$ cat src/rtl/led_event_scheduler_pkg.sv
// Shared types for the LED event scheduler: animation kinds, FSM states and
// the simultaneous-event priority selector.
package led_anim_pkg;

    typedef enum logic [1:0] {
        GOAL_P1 = 2'b00,
        GOAL_P2 = 2'b01,
        WIN_P1  = 2'b10,
        WIN_P2  = 2'b11
    } anim_kind_t;

    typedef enum logic {
        IDLE = 1'b0,
        PLAY = 1'b1
    } sched_state_t;

    typedef struct packed {
        logic       valid;
        anim_kind_t kind;
    } event_sel_t;

    // Wins outrank goals; player 1 outranks player 2 within each class.
    function automatic event_sel_t select_event(
        input logic win_p1,
        input logic win_p2,
        input logic goal_p1,
        input logic goal_p2
    );
        event_sel_t sel;
        sel.valid = win_p1 | win_p2 | goal_p1 | goal_p2;
        if (win_p1)       sel.kind = WIN_P1;
        else if (win_p2)  sel.kind = WIN_P2;
        else if (goal_p1) sel.kind = GOAL_P1;
        else              sel.kind = GOAL_P2;
        return sel;
    endfunction

    function automatic logic is_win(input anim_kind_t kind);
        return kind[1];
    endfunction

endpackage

$ cat src/rtl/led_event_scheduler_if.sv
// Start/done handshake between the event scheduler (master) and the LED
// animation player (slave).
interface led_event_scheduler_if;
    import led_anim_pkg::*;

    logic       anim_start;
    anim_kind_t anim_kind;
    logic       anim_abort;
    logic       anim_done;

    modport master (
        output anim_start,
        output anim_kind,
        output anim_abort,
        input  anim_done
    );

    modport slave (
        input  anim_start,
        input  anim_kind,
        input  anim_abort,
        output anim_done
    );

endinterface

$ cat src/rtl/led_event_scheduler_event_fifo.sv
// Synchronous DEPTH x 2-bit FIFO of pending animation kinds. Flush empties the
// queue; a push in the same cycle lands as the sole entry.
module event_fifo
    import led_anim_pkg::*;
#(
    parameter int unsigned DEPTH = 4
) (
    input  logic                         clk,
    input  logic                         rst,
    input  logic                         flush,
    input  logic                         push,
    input  logic                         pop,
    input  anim_kind_t                   din,
    output anim_kind_t                   dout,
    output logic [$clog2(DEPTH+1)-1:0]   count,
    output logic                         full,
    output logic                         empty
);

    localparam int unsigned AW = $clog2(DEPTH);
    localparam int unsigned CW = $clog2(DEPTH+1);

    anim_kind_t    mem [DEPTH];
    logic [AW-1:0] rd_ptr;
    logic [AW-1:0] wr_ptr;
    logic          do_push;
    logic          do_pop;

    assign full    = (count == CW'(DEPTH));
    assign empty   = (count == '0);
    assign do_pop  = pop && !empty && !flush;
    assign do_push = push && (!full || do_pop || flush);
    assign dout    = mem[rd_ptr];

    always_ff @(posedge clk) begin
        if (do_push) begin
            mem[flush ? '0 : wr_ptr] <= din;
        end
    end

    always_ff @(posedge clk or posedge rst) begin
        if (rst) begin
            rd_ptr <= '0;
            wr_ptr <= '0;
            count  <= '0;
        end else if (flush) begin
            rd_ptr <= '0;
            wr_ptr <= do_push ? AW'(1) : '0;
            count  <= do_push ? CW'(1) : '0;
        end else begin
            if (do_push) wr_ptr <= wr_ptr + 1'b1;
            if (do_pop)  rd_ptr <= rd_ptr + 1'b1;
            case ({do_push, do_pop})
                2'b10:   count <= count + 1'b1;
                2'b01:   count <= count - 1'b1;
                default: count <= count;
            endcase
        end
    end

endmodule

$ cat src/rtl/led_event_scheduler.sv
// Queues goal/win events and plays them one at a time on the shared LED
// animation player. Optional macro WIN_PREEMPT_EN lets a win abort a goal.
module led_event_scheduler
    import led_anim_pkg::*;
#(
    parameter int unsigned DEPTH          = 4,
    parameter int unsigned TIMEOUT_CYCLES = 1023
) (
    input  logic                         CLOCK,
    input  logic                         RESET,
    input  logic                         goal_player_1,
    input  logic                         goal_player_2,
    input  logic                         win_player_1,
    input  logic                         win_player_2,
    input  logic                         new_game,
    input  logic                         clear_flags,
    led_event_scheduler_if.master        anim,
    output logic                         busy,
    output logic [$clog2(DEPTH+1)-1:0]   queue_count,
    output logic                         game_over,
    output logic                         overflow,
    output logic                         timeout_err
);

    localparam int unsigned WDW = $clog2(TIMEOUT_CYCLES + 1);

    sched_state_t   state;
    sched_state_t   state_nx;
    logic [WDW-1:0] wd_cnt;
    logic [WDW-1:0] wd_cnt_nx;
    logic           start_q;
    logic           start_nx;
    anim_kind_t     kind_q;
    anim_kind_t     kind_nx;
    logic           timed_out;
    logic           game_over_nx;
    logic           overflow_nx;
    logic           timeout_nx;

    event_sel_t     sel;
    logic           lockout;
    logic           preempt;
    logic           drop;
    logic           fifo_push;
    logic           fifo_pop;
    logic           fifo_flush;
    logic           fifo_full;
    logic           fifo_empty;
    anim_kind_t     head;

    // new_game clears the lockout before this edge's events are evaluated.
    assign lockout = game_over && !new_game;
    assign sel     = select_event(win_player_1, win_player_2, goal_player_1, goal_player_2);

`ifdef WIN_PREEMPT_EN
    assign preempt = sel.valid && !lockout && is_win(sel.kind) && (state == PLAY) && !is_win(kind_q);
`else
    assign preempt = 1'b0;
`endif

    assign fifo_flush = new_game || preempt;
    assign fifo_pop   = (state == IDLE) && !fifo_empty && !new_game;
    assign drop       = sel.valid && !lockout && fifo_full && !fifo_pop && !fifo_flush;
    assign fifo_push  = sel.valid && !lockout && !drop;

    event_fifo #(
        .DEPTH (DEPTH)
    ) u_fifo (
        .clk   (CLOCK),
        .rst   (RESET),
        .flush (fifo_flush),
        .push  (fifo_push),
        .pop   (fifo_pop),
        .din   (sel.kind),
        .dout  (head),
        .count (queue_count),
        .full  (fifo_full),
        .empty (fifo_empty)
    );

    always_comb begin
        state_nx  = state;
        wd_cnt_nx = wd_cnt;
        start_nx  = 1'b0;
        kind_nx   = kind_q;
        timed_out = 1'b0;
        case (state)
            IDLE: begin
                if (fifo_pop) begin
                    state_nx  = PLAY;
                    start_nx  = 1'b1;
                    kind_nx   = head;
                    wd_cnt_nx = '0;
                end
            end
            PLAY: begin
                if (preempt || anim.anim_done) begin
                    state_nx = IDLE;
                end else if (wd_cnt >= WDW'(TIMEOUT_CYCLES - 1)) begin
                    state_nx  = IDLE;
                    timed_out = 1'b1;
                end else begin
                    wd_cnt_nx = wd_cnt + 1'b1;
                end
            end
            default: state_nx = IDLE;
        endcase
        // Sticky flags: a new set in the same cycle beats clear_flags.
        game_over_nx = lockout || (fifo_push && is_win(sel.kind));
        overflow_nx  = (overflow && !clear_flags) || drop;
        timeout_nx   = (timeout_err && !clear_flags) || timed_out;
    end

    always_ff @(posedge CLOCK or posedge RESET) begin
        if (RESET) begin
            state       <= IDLE;
            wd_cnt      <= '0;
            start_q     <= 1'b0;
            kind_q      <= GOAL_P1;
            game_over   <= 1'b0;
            overflow    <= 1'b0;
            timeout_err <= 1'b0;
        end else begin
            state       <= state_nx;
            wd_cnt      <= wd_cnt_nx;
            start_q     <= start_nx;
            kind_q      <= kind_nx;
            game_over   <= game_over_nx;
            overflow    <= overflow_nx;
            timeout_err <= timeout_nx;
        end
    end

`ifdef WIN_PREEMPT_EN
    logic abort_q;

    always_ff @(posedge CLOCK or posedge RESET) begin
        if (RESET) abort_q <= 1'b0;
        else       abort_q <= preempt;
    end

    assign anim.anim_abort = abort_q;
`else
    assign anim.anim_abort = 1'b0;
`endif

    assign anim.anim_start = start_q;
    assign anim.anim_kind  = kind_q;
    assign busy            = (state == PLAY);

endmodule

$ cat src/flat_wrapper.sv
// flat-port wrapper written by rule: the top's interface ports become plain ports
module led_event_scheduler_flat import led_anim_pkg::*;
#(
    parameter int unsigned DEPTH          = 4,
    parameter int unsigned TIMEOUT_CYCLES = 1023
)
  (CLOCK, RESET, goal_player_1, goal_player_2, win_player_1, win_player_2, new_game, clear_flags, busy, queue_count, game_over, overflow, timeout_err, anim_anim_start, anim_anim_kind, anim_anim_abort, anim_anim_done);
  led_event_scheduler_if anim_i ();
  input  logic CLOCK;
  input  logic RESET;
  input  logic goal_player_1;
  input  logic goal_player_2;
  input  logic win_player_1;
  input  logic win_player_2;
  input  logic new_game;
  input  logic clear_flags;
  output logic busy;
  output logic [$clog2(DEPTH+1)-1:0] queue_count;
  output logic game_over;
  output logic overflow;
  output logic timeout_err;
  output wire logic [$bits(anim_i.anim_start)-1:0] anim_anim_start;
  output wire logic [$bits(anim_i.anim_kind)-1:0] anim_anim_kind;
  output wire logic [$bits(anim_i.anim_abort)-1:0] anim_anim_abort;
  input wire logic [$bits(anim_i.anim_done)-1:0] anim_anim_done;
  assign anim_anim_start = anim_i.anim_start;
  assign anim_anim_kind = anim_i.anim_kind;
  assign anim_anim_abort = anim_i.anim_abort;
  assign anim_i.anim_done = anim_anim_done;
  led_event_scheduler #(.DEPTH(DEPTH), .TIMEOUT_CYCLES(TIMEOUT_CYCLES)) u_core (.CLOCK(CLOCK), .RESET(RESET), .goal_player_1(goal_player_1), .goal_player_2(goal_player_2), .win_player_1(win_player_1), .win_player_2(win_player_2), .new_game(new_game), .clear_flags(clear_flags), .anim(anim_i), .busy(busy), .queue_count(queue_count), .game_over(game_over), .overflow(overflow), .timeout_err(timeout_err));
endmodule
$ cat config.mk
export PLATFORM = ihp-sg13g2
export DESIGN_NAME = led_event_scheduler_flat
export DESIGN_NICKNAME = d
export VERILOG_FILES = /design/src/rtl/led_event_scheduler_pkg.sv /design/src/rtl/led_event_scheduler_if.sv /design/src/rtl/led_event_scheduler_event_fifo.sv /design/src/rtl/led_event_scheduler.sv /design/src/flat_wrapper.sv
export SDC_FILE = /design/constraint.sdc
export NUM_CORES = 1
export LEC_CHECK = 0
export BUFFER_PORTS_ARGS = -buffer_cell sg13g2_buf_1
export CAP_MARGIN = 30
export CORE_UTILIZATION = 30
export CTS_BUF_LIST = sg13g2_buf_4
export DETAILED_ROUTE_END_ITERATION = 8
export GPL_TIMING_DRIVEN = 1
export PLACE_DENSITY = 0.56
export SLEW_MARGIN = 0
export SYNTH_ARGS = -nofsm -noshare
export SYNTH_HDL_FRONTEND = slang
export SYNTH_SLANG_ARGS = --single-unit
$ cat constraint.sdc
create_clock -name CLOCK -period 1.1 [get_ports CLOCK]
set_input_delay 0.22 -clock CLOCK [delete_from_list [all_inputs] [get_ports CLOCK]]
set_output_delay 0.22 -clock CLOCK [all_outputs]
set_load 0.01 [all_outputs]
==> flow_metrics.py, run 1 <==
metrics = {
    "critical_path": {
        "critPathArrivalTime_ns": 0.79,
        "crit_path_frequent_cell": "buf_1",
        "cp_max_fo": 7,
        "cp-start-kind": "register",
        "cpPeakStageDelay_ns": 0.21,
        "worstRegToRegCells": 4,
        "crit_type": "register to primary output",
        "cp-end-kind": "primary output",
        "startpoint": "u_core.busy$_DFF_PP0_",
        "timing.rr.end": "u_core.wd_cnt[3]$_DFFE_PP0P_",
        "crit_chain": "buf_4, buf_1, buf_1",
        "r2r_setup_slack_ns": 0.10,
        "critPathSlowestCell": "dfrbpq_2",
        "required_ns": 0.88,
        "endpoint": "busy",
        "r2r_start": "u_core.wd_cnt[2]$_DFFE_PP0P_",
    },
    "die": {
        "initial_utilization": 0.308,
        "n_tap_cell": 0,
        "die_x_um": 139,
        "design.die.area_um2": 19400,
        "die_h_um": 139,
        "coreArea_um2": 10600,
        "std_cell_rows": 27,
        "pin_count": 20,
    },
    "timing": {
        "finalSetupViolations": 0,
        "fanout_violations": 0,
        "min_period_ns": 1.01,
        "final_hold_viol_count": 0,
        "fmax_mhz": 993,
        "relSlewSlack": 0.905,
        "final_max_slew_viol_count": 0,
        "worstMarginPinSlew_ns": 0.239,
        "finClkSkew_ns": 0.00628,
        "fin_crit_sh": 0.915,
        "finalSetupTns_ns": 0,
        "timing.hold.ws_ns": 0.211,
        "rsz0062_at_grt": "no",
        "fin_ws_ns": 0.0933,
    },
    "routing": {
        "wl_per_cell_um": 23.2,
        "drc": 0,
        "viasPerCell": 6.09,
        "routed_wl_mm": 5.68,
        "wl_metal4_um": 71,
        "first_pass_iters": 4,
        "detail-route-antenna-nets": 0,
        "via_count": 1493,
        "metal2_length_mm": 2.82,
        "wl_metal3_mm": 2.79,
        "drt_iter0_drc": 73,
    },
    "pwr": {
        "power-per-cell-area_nw_per_um2": 933,
        "p_seq_frac": 0.595,
        "pwr-share-clk": 0.159,
        "leakage_nw": 444,
        "ir_drop_mv": 5.77,
        "switching_share": 0.231,
        "p_sw_mw": 0.801,
        "combPwrFrac": 0.246,
        "intPower_mw": 2.67,
        "power.total_mw": 3.47,
    },
    "placement": {
        "routabilityCongestion": 0.477,
        "placed_area_um2": 3580,
        "placed_cells": 236,
        "place_ws_ns": -0.0323,
        "io_buffer_count": 18,
        "post-dp-hpwl_mm": 4.52,
    },
    "final_layout": {
        "final_cell_mix": "49 x buf_1, 31 x dfrbpq_1, 12 x mux2_1, 12 x inv_1, 12 x o21ai_1",
        "final_common_cell": "buf_1",
        "nets": 256,
        "n_fill_cell": 677,
        "final_util": 0.351,
        "area_growth_pct": 14.0,
        "drive_gt1_frac": 0.0939,
        "antennaDiodeCount": 0,
        "final_area_um2": 3720,
        "stdcell_count": 245,
    },
    "clock_tree": {
        "cts_sinks": 32,
        "cts_buffers": 9,
        "cts-root-to-sink-buffers": 2,
        "cts_tree": "done",
        "cts_root_buf": "buf_4",
        "clock_latency_ns": 0.22,
        "post-cts-setup-buffers": 0,
        "h-tree-depth": 3,
        "path_clk_slew_ns": 0.04,
    },
    "global_routing": {
        "overflow": 0,
        "grt_pass1_wl_mm": 9.19,
        "antenna_found_initial": 0,
        "track_usage": 0.0434,
        "grt_max_degree": 9,
        "grt_pass1_vias": 1563,
    },
    "worst_hold_path": {
        "holdPathStages": 3,
        "min_from": "clear_flags",
        "hp-class": "input pin to register",
    },
    "synthesis": {
        "netlist_area_um2": 3260,
        "synth-seq-area-share": 0.481,
        "yosysWarnings": 1,
        "yosysUniqueCellTypes": 38,
        "syn_avg_cell_area_um2": 17.7,
        "syn_inst": 184,
        "ys_seq_elements": 32,
    },
    "outcome": {
        "status": "finished, final reports clean",
    },
    "flow_run": {
        "maxCapViolations": 0,
    },
}
==> layout make-up <==
class	instances	area (µm²)	share of cell area
Clock buffer	9	131	0.0351
Inverter	13	72.6	0.0195
Multi-Input combinational cell	127	1460	0.394
Sequential cell	32	1570	0.422
Tie cell	9	65.3	0.0176
Timing Repair Buffer	55	415	0.112
==> Yosys cell counts (all sizes together) <==
cell type,number,share of area
tiehi,1,0.0022
buf,10,0.043
mux4,2,0.023
nand2b,4,0.013
nor2,11,0.024
or4,3,0.014
and2,5,0.014
xnor2,3,0.013
a21o,3,0.012
a21oi,9,0.028
nand2,9,0.021
tielo,1,0.0022
or2,1,0.0028
inv,13,0.022
nand3b,4,0.016
mux2,12,0.067
a221oi,3,0.013
nand4,8,0.027
nor3,4,0.011
nand3,9,0.025
nor2b,5,0.014
and3,3,0.012
dfrbpq,32,0.48
o21ai,12,0.033
and4,3,0.013
nor4,5,0.020
or3,4,0.016
a22oi,5,0.017
==> worst min path at each step <==
| stage | end | slack [ns] |
|---|---|---|
| CTS | u_core.overflow$_DFF_PP0_ | 0.21 |
| global placement | u_core.overflow$_DFF_PP0_ | 0.28 |
| detailed placement | u_core.timeout_err$_DFF_PP0_ | 0.28 |
| finish | u_core.overflow$_DFF_PP0_ | 0.21 |
| global route | u_core.overflow$_DFF_PP0_ | 0.20 |
| floorplan | u_core.wd_cnt[9]$_DFFE_PP0P_ | 0.27 |
==> critical path: cells and delay by family (launching register included) <==
family,cells,cell delay (ns)
DFF,1,0.21
buffers and inverters,3,0.36
==> cell families after synthesis <==
group                  share of synthesized area
buffers and inverters                     0.0657
AO/OA/AOI/OAI                              0.103
other                                    0.00445
flip-flops                                 0.481
XOR/XNOR                                  0.0134
multiplexers                              0.0902
AND/OR/NAND/NOR                            0.242
==> repair_timing <==
item / in CTS / in global routing
gates cloned: 0 / 0
hold buffers: 0 / 0
gates resized for setup: 1 / 2
endpoints found under the setup margin: 1 / 5
pin swaps: 0 / 0
==> sequential cells by signal, summed over array words and instances, names as in the netlist <==
name                    cells
u_core.busy                 1
u_core.game_over            1
u_core.u_fifo.rd_ptr        2
u_core.u_fifo.count         3
u_core.u_fifo.mem           8
u_core.timeout_err          1
u_core.overflow             1
u_core.anim.anim_kind       2
u_core.u_fifo.wr_ptr        2
u_core.anim.anim_start      1
u_core.wd_cnt              10
==> power groups by stage <==
stage	logic [mW]	registers (mW)	clock network, mW
after floorplan	0.596	2.08	0
after global placement	0.841	2.08	0
after detailed placement	0.846	2.08	0
after CTS	0.854	2.06	0.572
after global routing	0.952	2.09	0.626
final	0.854	2.06	0.552
==> routing by layer <==
layer | global-route usage | part of all wire | vias to the layer above
Metal1 | - | - | 807
Metal3 | 0.0758 | 0.49 | 15
Metal2 | 0.100 | 0.50 | 671
Metal5 | 0 | 0 | -
Metal4 | 0 | 0.013 | 0
Note: power is estimated with default switching activity, not from simulation.
==> inputs of run 2 (changes only) <==
Settings changed: RECOVER_POWER from default to 100.
==> flow_metrics.py, run 2 (same netlist as run 1, synthesis figures left out) <==
metrics = {
    "outcome": {
        "status": "finished, final reports clean",
    },
    "timing": {
        "rsz0062_at_grt": "no",
        "relSlewSlack": 0.899,
        "timing.hold.ws_ns": 0.210,
        "final_max_slew_viol_count": 0,
        "fmax_mhz": 979,
        "min_period_ns": 1.02,
        "finalSetupViolations": 0,
        "fin_ws_ns": 0.0786,
        "fanout_violations": 0,
        "fin_crit_sh": 0.929,
        "finClkSkew_ns": 0.00640,
        "worstMarginPinSlew_ns": 0.252,
        "final_hold_viol_count": 0,
    },
    "final_layout": {
        "antennaDiodeCount": 0,
        "area_growth_pct": 13.3,
        "largest_register": "u_core.wd_cnt",
        "top_regs": "u_core.wd_cnt (10), u_core.u_fifo.mem (8), u_core.u_fifo.count (3)",
        "n_fill_cell": 682,
        "drive_gt1_frac": 0.0694,
        "largest_register_ffs": 10,
        "nets": 256,
        "final_cell_mix": "53 x buf_1, 31 x dfrbpq_1, 12 x mux2_1, 12 x inv_1, 12 x o21ai_1",
        "seqCellArea_um2": 1570,
        "final_common_cell": "buf_1",
        "stdcell_count": 245,
        "multi_input_area_um2": 1450,
    },
    "clock_tree": {
        "cts_buffers": 9,
        "post-cts-setup-buffers": 0,
        "cts_tree": "done",
        "clock_latency_ns": 0.22,
        "h-tree-depth": 3,
        "path_clk_slew_ns": 0.04,
        "cts_root_buf": "buf_4",
        "cts_sinks": 32,
        "hold_buffers": 0,
        "cts-root-to-sink-buffers": 2,
    },
    "global_routing": {
        "overflow": 0,
        "antenna_found_initial": 0,
        "grt_max_degree": 9,
        "track_usage": 0.0434,
        "grt_pass1_wl_mm": 9.19,
        "grt_pass1_vias": 1563,
    },
    "routing": {
        "first_pass_iters": 4,
        "wl_per_cell_um": 23.2,
        "viasPerCell": 6.13,
        "drt_iter0_drc": 83,
        "via_count": 1502,
        "drc": 0,
        "detail-route-antenna-nets": 0,
        "routed_wl_mm": 5.68,
    },
    "die": {
        "die_x_um": 139,
        "die_h_um": 139,
        "n_tap_cell": 0,
        "std_cell_rows": 27,
        "design.die.area_um2": 19400,
        "coreArea_um2": 10600,
        "initial_utilization": 0.308,
        "pin_count": 20,
    },
    "pwr": {
        "leakage_nw": 445,
        "ir_drop_mv": 6.19,
        "power-per-cell-area_nw_per_um2": 937,
    },
    "critical_path": {
        "cp-end-kind": "register",
        "cp-start-kind": "register",
        "cp_max_fo": 6,
        "required_ns": 1.20,
        "crit_type": "register to register",
        "critPathArrivalTime_ns": 1.12,
    },
    "flow_run": {
        "maxCapViolations": 0,
    },
    "placement": {
        "placed_cells": 236,
        "io_buffer_count": 18,
        "place_ws_ns": -0.0323,
        "post-dp-hpwl_mm": 4.52,
        "routabilityCongestion": 0.477,
    },
    "worst_hold_path": {
        "hp-class": "input pin to register",
    },
}
==> run 2: cell count changes in the layout (fill, tap and decap cells not counted) <==
| cell | before | now |
|---|---|---|
| buf_1 | 49 | 53 |
| buf_2 | 5 | 1 |
| a21oi_1 | 7 | 8 |
| a21oi_2 | 2 | 1 |
| nor4_1 | 4 | 5 |
| nor4_2 | 1 | 0 |
==> run 2: path summary, 6_finish.rpt <==
path,from,depth (start not counted),slack [ns],end
min in group asynchronous,RESET,2,0.35,u_core.timeout_err$_DFF_PP0_
max,u_core.wd_cnt[2]$_DFFE_PP0P_,5,0.08,u_core.wd_cnt[5]$_DFFE_PP0P_
max in group asynchronous,RESET,3,0.43,u_core.u_fifo.count[0]$_DFFE_PP0P_
min,clear_flags,3,0.21,u_core.overflow$_DFF_PP0_
max reg2reg,u_core.wd_cnt[2]$_DFFE_PP0P_,5,0.08,u_core.wd_cnt[5]$_DFFE_PP0P_
min reg2reg,u_core.overflow$_DFF_PP0_,2,0.29,u_core.overflow$_DFF_PP0_
==> run 2: layer usage <==
| layer | global-route usage | vias to the layer above | share of wire | wire length [µm] |
|---|---|---|---|---|
| Metal1 | - | 806 | - | - |
| Metal5 | 0 | - | 0 | 0 |
| Metal4 | 0 | 0 | 0.014 | 80 |
| Metal2 | 0.100 | 680 | 0.49 | 2790 |
| Metal3 | 0.0758 | 16 | 0.50 | 2810 |
==> run 2: worst max-delay path, cell delays in order (launching register included) <==
cell      delay [ns]
dfrbpq_1        0.20
nand4_1         0.19
or3_1           0.21
buf_1           0.14
a21oi_1         0.11
o21ai_1         0.05
==> run 2: cell type report <==
| cell class | instances | share of cell area |
|---|---|---|
| multi-input cells | 127 | 0.392 |
| flip-flops and latches | 32 | 0.425 |
| clock buffers | 9 | 0.0354 |
| repair buffers | 55 | 0.111 |
| tie cells | 9 | 0.0177 |
| inverters | 13 | 0.0196 |
==> run 2: power by group <==
group / internal, mW / switching [mW]
Combinational: 0.430 / 0.417
Clock: 0.298 / 0.254
Sequential: 1.93 / 0.128
Total: 2.66 / 0.799
==> run 2: what timing repair did <==
action                                  CTS  global route
endpoints found under the setup margin    1             5
pin swaps                                 0             0
resized for setup                         1             2
==> run 2: through the flow <==
stage	instance area, µm²	total power [mW]	setup TNS, ns	utilization
5_1_grt	3690	3.67	0	0.349
4_1_cts	3710	3.49	0	0.351
3_3_place_gp	3580	2.92	-0.0794	0.338
2_1_floorplan	3310	2.67	0	-
3_5_place_dp	3580	2.93	-0.0503	0.338
6_report	3690	3.46	0	0.349
==> inputs of run 3 (changes only) <==
Settings changed: PLACE_DENSITY 0.56 to 0.57, SETUP_SLACK_MARGIN from default to 0.05.
Clock period 1.1 ns to 0.9 ns, I/O delays scaled along.
==> flow_metrics.py, run 3 (same netlist as run 1, synthesis figures left out) <==
metrics = {
    "timing": {
        "rsz0062_at_grt": "yes",
        "fanout_violations": 0,
        "finalSetupViolations": 10,
        "final_max_slew_viol_count": 0,
        "relSlewSlack": 0.909,
        "finClkSkew_ns": 0.00458,
        "min_period_ns": 0.954,
        "fmax_mhz": 1050,
        "worstMarginPinSlew_ns": 0.229,
        "final_hold_viol_count": 0,
        "fin_crit_sh": 1.06,
        "fin_ws_ns": -0.0539,
    },
    "clock_tree": {
        "cts_sinks": 32,
        "clock_latency_ns": 0.22,
        "h-tree-depth": 3,
        "cts-root-to-sink-buffers": 2,
        "cts_root_buf": "buf_4",
        "cts_buffers": 9,
        "path_clk_slew_ns": 0.04,
        "cts_tree": "done",
        "hold_buffers": 0,
    },
    "die": {
        "die_h_um": 139,
        "design.die.area_um2": 19400,
        "coreArea_um2": 10600,
        "std_cell_rows": 27,
        "initial_utilization": 0.308,
        "die_x_um": 139,
        "n_tap_cell": 0,
        "pin_count": 20,
    },
    "global_routing": {
        "overflow": 0,
        "antenna_found_initial": 0,
        "track_usage": 0.0461,
        "grt_max_degree": 9,
        "grt_pass1_vias": 1705,
        "grt_pass1_wl_mm": 10.0,
    },
    "critical_path": {
        "cp-start-kind": "register",
        "required_ns": 0.99,
        "crit_type": "register to register",
        "cp-end-kind": "register",
        "cpPeakStageDelay_ns": 0.23,
        "critPathArrivalTime_ns": 1.04,
        "cp_max_fo": 4,
        "crit_chain": "nand4_1, or3_1, a21oi_2, inv_4, o21ai_1",
        "critical-path-top-delay-family": "simple AND/OR/NAND/NOR gates",
        "critPathSlowestCell": "or3_1",
        "cp.buffers_inverters": 1,
    },
    "final_layout": {
        "final_common_cell": "buf_1",
        "largest_register_ffs": 10,
        "stdcell_count": 291,
        "antennaDiodeCount": 0,
        "drive_gt1_frac": 0.199,
        "final_util": 0.409,
        "nets": 295,
        "top_regs": "u_core.wd_cnt (10), u_core.u_fifo.mem (8), u_core.u_fifo.count (3)",
        "final_cell_mix": "72 x buf_1, 23 x dfrbpq_1, 19 x inv_1",
        "area_growth_pct": 32.8,
        "final_area_um2": 4330,
        "largest_register": "u_core.wd_cnt",
    },
    "routing": {
        "wl_metal4_um": 158,
        "wl_per_cell_um": 21.5,
        "viasPerCell": 5.72,
        "first_pass_iters": 4,
        "drc": 0,
        "detail-route-antenna-nets": 0,
        "drt_iter0_drc": 128,
        "via_count": 1664,
        "metal2_length_mm": 3.16,
        "wl_metal3_mm": 2.94,
        "routed_wl_mm": 6.26,
    },
    "pwr": {
        "leakage_nw": 411,
        "power-per-cell-area_nw_per_um2": 1130,
        "ir_drop_mv": 8.24,
    },
    "placement": {
        "placed_area_um2": 3800,
        "routabilityCongestion": 0.478,
        "placed_cells": 258,
        "place_ws_ns": -0.170,
        "io_buffer_count": 18,
        "post-dp-hpwl_mm": 4.58,
    },
    "outcome": {
        "status": "finished, violations left",
        "violations": "setup timing",
    },
    "worst_hold_path": {
        "hp-class": "input pin to register",
    },
    "flow_run": {
        "maxCapViolations": 0,
    },
}
-- run 3: metal layers --
metal	global-route usage	up-vias	part of all wire
Metal5	0	-	0
Metal4	0	0	0.025
Metal3	0.0783	26	0.47
Metal2	0.110	747	0.50
Metal1	-	891	-
-- run 3: layout make-up --
| class | instances | area [µm²] |
|---|---|---|
| clock buffers | 9 | 131 |
| repair buffers | 94 | 922 |
| flip-flops and latches | 32 | 1580 |
| inverters | 13 | 76.2 |
| multi-input cells | 127 | 1520 |
| tie cells | 9 | 65.3 |
| fillers | 673 | 6250 |
| clock inverters | 7 | 38.1 |
-- run 3: repair_timing --
action | CTS | global route
gates resized for setup | 24 | 14
setup buffers | 8 | 10
setup endpoints to repair | 30 | 33
cloned | 0 | 0
pin swaps | 12 | 15
-- run 3: per-stage QoR --
step	TNS, ns	hold slack (ns)	total power, mW
after floorplan	-0.0216	0.265	3.32
after global placement	-2.90	0.279	3.67
after detailed placement	-2.76	0.280	3.67
after CTS	-0.377	0.152	4.75
after global routing	-1.40	0.160	5.14
final	-0.301	0.161	4.88
-- run 3: power breakdown --
part           switching, mW  internal [mW]  total [mW]
clock network          0.368          0.389       0.758
logic                  0.628          0.946        1.57
registers              0.167           2.38        2.54
-- run 3: tightest hold or removal path: cells and delay by family --
kind / cells / cell delay [ns]
simple gates: 1 / 0.07
buf+inv: 1 / 0.06
compound gates: 1 / 0.04
-- run 3: final timing paths --
check                                        startpoint                                   end  slack, ns  cells after the start
max in group asynchronous                         RESET          u_core.wd_cnt[7]$_DFFE_PP0P_       0.38                      3
min in group asynchronous                         RESET  u_core.anim.anim_kind[0]$_DFFE_PP0P_       0.22                      2
hold reg to reg            u_core.timeout_err$_DFF_PP0_          u_core.timeout_err$_DFF_PP0_       0.29                      2
setup reg to reg           u_core.wd_cnt[8]$_DFFE_PP0P_          u_core.wd_cnt[1]$_DFFE_PP0P_      -0.05                      5
hold / removal                              clear_flags          u_core.timeout_err$_DFF_PP0_       0.16                      3
setup / recovery           u_core.wd_cnt[8]$_DFFE_PP0P_          u_core.wd_cnt[1]$_DFFE_PP0P_      -0.05                      5
